### config.mk
export PLATFORM = ihp-sg13g2
export DESIGN_NAME = riscv_store_monitor
export DESIGN_NICKNAME = d
export VERILOG_FILES = /design/src/rtl/riscv_store_monitor.sv
export SDC_FILE = /design/constraint.sdc
export NUM_CORES = 1
export LEC_CHECK = 0
export BUFFER_PORTS_ARGS = -buffer_cell sg13g2_buf_1
export CAP_MARGIN = 20
export CELL_PAD_IN_SITES_DETAIL_PLACEMENT = 1
export CELL_PAD_IN_SITES_GLOBAL_PLACEMENT = 1
export CORE_ASPECT_RATIO = 1.5
export CORE_UTILIZATION = 35
export CTS_BUF_LIST = sg13g2_buf_8
export CTS_CLUSTER_DIAMETER = 30
export DETAILED_ROUTE_END_ITERATION = 10
export PLACE_DENSITY = 0.73
export SYNTH_ARGS = -nofsm -noshare
export SYNTH_HDL_FRONTEND = slang
export SYNTH_SLANG_ARGS = --single-unit
### constraint.sdc
create_clock -name clk -period 3.9 [get_ports clk]
set_clock_uncertainty 0.15 [all_clocks]
set_input_delay 0.195 -clock clk [delete_from_list [all_inputs] [get_ports clk]]
set_output_delay 0.195 -clock clk [all_outputs]
set_load 0.02 [all_outputs]
### src/rtl/riscv_store_monitor.sv
// End-of-test monitor on the core's data-memory write port: classifies stores as
// pass signature, scratch or illegal, runs a watchdog and reports sticky status.
module riscv_store_monitor #(
    parameter logic [31:0] PASS_ADDR       = 32'h0000_0000,
    parameter logic [31:0] PASS_DATA       = 32'd25,
    parameter logic [31:0] SCRATCH_ADDR    = 32'd96,
    parameter int          WATCHDOG_CYCLES = 1000,
    parameter int          CNT_W           = 16
) (
    input  logic             clk,
    input  logic             reset,
    input  logic             enable,
    input  logic             MemWrite,
    input  logic [31:0]      DataAdr,
    input  logic [31:0]      WriteData,
    input  logic [31:0]      PC,
    output logic             done,
    output logic             pass,
    output logic             fail,
    output logic             timeout,
    output logic [CNT_W-1:0] store_count,
    output logic [CNT_W-1:0] cycle_count,
    output logic [31:0]      last_store_addr,
    output logic [31:0]      last_store_data,
    output logic [31:0]      fail_pc
);

    typedef enum logic [2:0] {
        ST_IDLE    = 3'd0,
        ST_RUN     = 3'd1,
        ST_PASS    = 3'd2,
        ST_FAIL    = 3'd3,
        ST_TIMEOUT = 3'd4
    } state_t;

    typedef enum logic [1:0] {
        V_NONE    = 2'd0,
        V_PASS    = 2'd1,
        V_FAIL    = 2'd2,
        V_SCRATCH = 2'd3
    } verdict_t;

    localparam logic [CNT_W-1:0] CNT_ONE = {{(CNT_W-1){1'b0}}, 1'b1};
    // Watchdog compares the pre-increment count, so expiry lands on the N-th RUN edge.
    localparam logic [CNT_W-1:0] WD_LAST = CNT_W'(WATCHDOG_CYCLES - 32'sd1);

    function automatic logic [CNT_W-1:0] sat_inc(input logic [CNT_W-1:0] v);
        if (&v) begin
            return v;
        end else begin
            return v + CNT_ONE;
        end
    endfunction

    state_t            state_r;
    verdict_t          verdict_s;
    logic              wd_expire_s;
    logic              done_r, pass_r, fail_r, timeout_r;
    logic [CNT_W-1:0]  store_count_r, cycle_count_r;
    logic [31:0]       last_addr_r, last_data_r, fail_pc_r;

    // Classify the store presented this cycle; PASS_ADDR rules take priority over scratch.
    always_comb begin
        verdict_s = V_NONE;
        if (!MemWrite) begin
            verdict_s = V_NONE;
        end else if (DataAdr == PASS_ADDR) begin
            if (WriteData == PASS_DATA) begin
                verdict_s = V_PASS;
            end else begin
                verdict_s = V_FAIL;
            end
        end else if (DataAdr == SCRATCH_ADDR) begin
            verdict_s = V_SCRATCH;
        end else begin
            verdict_s = V_FAIL;
        end
    end

    assign wd_expire_s = (cycle_count_r == WD_LAST);

    // Monitor FSM, counters and registered status outputs.
    always_ff @(posedge clk or negedge reset) begin
        if (!reset) begin
            state_r       <= ST_IDLE;
            done_r        <= 1'b0;
            pass_r        <= 1'b0;
            fail_r        <= 1'b0;
            timeout_r     <= 1'b0;
            store_count_r <= '0;
            cycle_count_r <= '0;
            last_addr_r   <= 32'h0000_0000;
            last_data_r   <= 32'h0000_0000;
            fail_pc_r     <= 32'h0000_0000;
        end else begin
            case (state_r)
                ST_IDLE: begin
                    if (enable) begin
                        state_r <= ST_RUN;
                    end else begin
                        state_r <= ST_IDLE;
                    end
                end
                ST_RUN: begin
                    if (enable) begin
                        cycle_count_r <= sat_inc(cycle_count_r);
                        if (MemWrite) begin
                            store_count_r <= sat_inc(store_count_r);
                            last_addr_r   <= DataAdr;
                            last_data_r   <= WriteData;
                        end else begin
                            store_count_r <= store_count_r;
                        end
                        // A terminal store on the expiry edge beats the watchdog.
                        case (verdict_s)
                            V_PASS: begin
                                state_r <= ST_PASS;
                                done_r  <= 1'b1;
                                pass_r  <= 1'b1;
                            end
                            V_FAIL: begin
                                state_r   <= ST_FAIL;
                                done_r    <= 1'b1;
                                fail_r    <= 1'b1;
                                fail_pc_r <= PC;
                            end
                            default: begin
                                if (wd_expire_s) begin
                                    state_r   <= ST_TIMEOUT;
                                    done_r    <= 1'b1;
                                    timeout_r <= 1'b1;
                                end else begin
                                    state_r <= ST_RUN;
                                end
                            end
                        endcase
                    end else begin
                        state_r <= ST_RUN;
                    end
                end
                ST_PASS, ST_FAIL, ST_TIMEOUT: begin
                    state_r <= state_r;
                end
                default: begin
                    state_r   <= ST_IDLE;
                    done_r    <= 1'b0;
                    pass_r    <= 1'b0;
                    fail_r    <= 1'b0;
                    timeout_r <= 1'b0;
                end
            endcase
        end
    end

    assign done            = done_r;
    assign pass            = pass_r;
    assign fail            = fail_r;
    assign timeout         = timeout_r;
    assign store_count     = store_count_r;
    assign cycle_count     = cycle_count_r;
    assign last_store_addr = last_addr_r;
    assign last_store_data = last_data_r;
    assign fail_pc         = fail_pc_r;

endmodule

==> results.sh <==
export IMPL_setup_tns_ns=0
export IMPL_vias=6593
export IMPL_clk_latency_ns=0.30
export IMPL_max_cap_viol_count=0
export IMPL_p_int_mw=4.076
export IMPL_place_gp_congestion=0.5746
export IMPL_synth_comb_area_leader="simple AND/OR/NAND/NOR gates"
export IMPL_root_buffer="buf_8"
export IMPL_synth_area_per_cell_um2=19.62
export IMPL_synth_xor_area_share_pct=2.709
export IMPL_yosys_area_share_simple_pct=22.90
export IMPL_drc_errors=0
export IMPL_p_total_mw=5.571
export IMPL_synthCells=628
export IMPL_initial_core_util_pct=35.59
export IMPL_yosys_mux_area_fraction_pct=9.719
export IMPL_min_period_ns=2.377
export IMPL_yosysTopAreaCellShare_pct=53.67
export IMPL_worstPathArrival_ns=2.40
export IMPL_cts_sink_count=135
export IMPL_h_tree_depth=5
export IMPL_cts_buffers=49
export IMPL_nFillCells=2314
export IMPL_status="finished, violations left"
export IMPL_detail_route_vias_per_cell=6.321
export IMPL_power_switching_mw=1.493
export IMPL_synth_seq_area_share_pct=53.67
export IMPL_synth_nets=728
export IMPL_critical_path_cell_chain="dlygate4sd3_1 -> buf_1 -> nor4_1 -> nand3_1 -> nor4_1 -> buf_1 -> buf_1 -> nand3_1 -> nand3_1"
export IMPL_sw_frac_of_total_pct=26.80
export IMPL_leakagePower_nw=1131
export IMPL_synth_area_mm2=0.01232
export IMPL_ios=232
export IMPL_syn2layout_area_growth_pct=36.68
export IMPL_cts_tree="done"
export IMPL_cellPowerDensity_mw_per_mm2=330.8
export IMPL_fp_dieW_um=188.2
export IMPL_grtUsageTotal_pct=9.782
export IMPL_rsz0062_at_grt="no"
export IMPL_dp_hpwl_um=25690
export IMPL_reg2regPathDepth=7
export IMPL_ant_nets=0
export IMPL_cp_data_required_time_ns=3.92
export IMPL_synth_cell_types=31
export IMPL_max_clock_freq_mhz=420.8
export IMPL_cp_end_kind="flip-flop"
export IMPL_grt_overflow=0
export IMPL_drv_fanout=1
export IMPL_cpPeakStageDelay_ns=0.72
export IMPL_first_global_vias=7040
export IMPL_worst_pin_slew_ns=0.8413
export IMPL_min_period_over_period_pct=60.94
export IMPL_synth_top_area_cell="dfrbpq_1"
export IMPL_pwr_share_clk_pct=25.1
export IMPL_yosys_warnings=1
export IMPL_io_buffers=231
export IMPL_ir_worst_vdd_mv=5.644
export IMPL_clk_pin_slew_ns=0.03
export IMPL_synth_compound_area_share_pct=5.728
export IMPL_tap_cells=0
export IMPL_mostFrequentLayoutCell="buf_1"
export IMPL_finalSetupViolCount=0
export IMPL_hold_path_class="input port to async pin"
export IMPL_antenna_found_initial=1
export IMPL_final_cell_mix="317 x buf_1, 135 x dfrbpq_1, 97 x dlygate4sd3_1"
export IMPL_start_kind="input port"
export IMPL_slew_viol_final=0
export IMPL_wl_per_cell_um=34.98
export IMPL_seqPwrFrac_pct=51.9
export IMPL_initialDrtViolationCount=461
export IMPL_ctsResizeCount=0
export IMPL_finalHoldViolations=0
export IMPL_grt_pass1_wl_um=54900
export IMPL_relSlewSlack_pct=66.45
export IMPL_critPathSlowestCell="nor4_1"
export IMPL_synth_top_cells_by_area="dfrbpq_1 54%, mux2_1 9.7%, nand3_1 5.9%, and4_1 4.1%, nand4_1 3.9%"
export IMPL_cts_buffer_depth=3
export IMPL_critPathKind="input port to flip-flop"
export IMPL_totalWireLength_um=36480
export IMPL_layout_drive_gt1_share_pct=5.278
export IMPL_violations="max-fanout violations"
export IMPL_crit_fanout=7
export IMPL_ys_ff_latch=135
export IMPL_die_h_um=264.8
export IMPL_row_count=60
export IMPL_fin_nets=1137
export IMPL_dieArea_mm2=0.04983
export IMPL_firstDrtPassIters=5
export IMPL_grt_max_degree=17
export IMPL_power_frac_comb_pct=23.0
export IMPL_coreArea_mm2=0.03462
## timing repair
action	CTS	global route
hold buffers	97	0
hold endpoints to repair	97	0
setup buffers	0	0
## stage by stage
stage	cells	setup slack (ns)	util, %	hold WS, ns	cell area [µm²]
after floorplan	628	2.477	-	0.1378	12320
after global placement	889	1.651	40.61	0.1231	14060
after detailed placement	889	1.597	40.61	0.1299	14060
after CTS	1042	1.509	48.63	0.05229	16840
after global routing	1043	1.273	48.65	0.05355	16840
final	1043	1.523	48.65	0.06833	16840
## cell type report
class,count,area (µm²),area share (%)
Inverter,14,76.20,0.4525
Clock inverter,7,38.10,0.2262
Clock buffer,49,1156,6.863
Timing Repair Buffer,415,3894,23.12
Antenna cell,1,5.443,0.03232
Multi-Input combinational cell,422,5059,30.04
Sequential cell,135,6613,39.27
## synthesized netlist by cell type
cell type,instances
dfrbpq_1,135
nand3_1,80
mux2_1,66
nand4_1,44
and2_1,35
and4_1,35
a221oi_1,32
buf_2,32
nand2_1,22
nor4_1,17
buf_1,16
o21ai_1,16
inv_1,14
nor2_1,12
xnor2_1,12
xor2_1,11
a21oi_1,8
nor3_1,7
buf_4,5
nand2b_1,5
buf_8,4
or4_1,4
and3_1,3
nor4_2,3
nor2b_1,2
or2_1,2
or3_1,2
a21o_1,1
a22oi_1,1
and4_2,1
nor2_2,1
## power groups by stage
stage | combinational, mW | clock (mW) | sequential, mW
finish | 1.28 | 1.40 | 2.89
global route | 1.38 | 1.48 | 2.93
CTS | 1.27 | 1.40 | 2.87
detailed placement | 1.21 | 0 | 2.88
global placement | 1.19 | 0 | 2.87
floorplan | 0.415 | 0 | 3.13
## state kept, by name, summed over array words and instances, names as in the netlist
name             cells
cycle_count         16
timeout              1
state_r              3
last_store_data     32
pass                 1
fail_pc             32
fail                 1
store_count         16
last_store_addr     32
done                 1
## layer usage
metal | up-vias | GRT usage, % | wire (µm)
Metal1 | 3301 | - | -
Metal2 | 3161 | 27.40 | 20840
Metal3 | 131 | 13.25 | 14560
Metal4 | 0 | 0.2718 | 1077
Metal5 | - | 0 | 0
## worst paths after layout
kind | startpoint | endpoint | slack, ns
worst min register to register | timeout | timeout | 0.14
worst max-delay path | WriteData[10] | fail_pc[23] | 1.52
worst min-delay path | reset | fail_pc[7] | 0.07
max in group asynchronous | reset | fail_pc[28] | 2.45
worst max register to register | state_r[1] | last_store_data[24] | 1.72
min in group clk | enable | cycle_count[10] | 0.12
## logic make-up (layout without fill, tap and decap cells)
family / after synthesis / in the layout
buffers and inverters: 71 / 485
multiplexers: 66 / 66
flip-flops: 135 / 135
XOR/XNOR: 23 / 23
AO/OA/AOI/OAI: 58 / 58
other: 0 / 1
AND/OR/NAND/NOR: 275 / 275
## critical path: cells and delay by family
kind	cells	cell delay (ns)
AND/OR/NAND/NOR	5	1.31
buffers and inverters	4	0.90
Note: power is estimated with default switching activity, not from simulation.
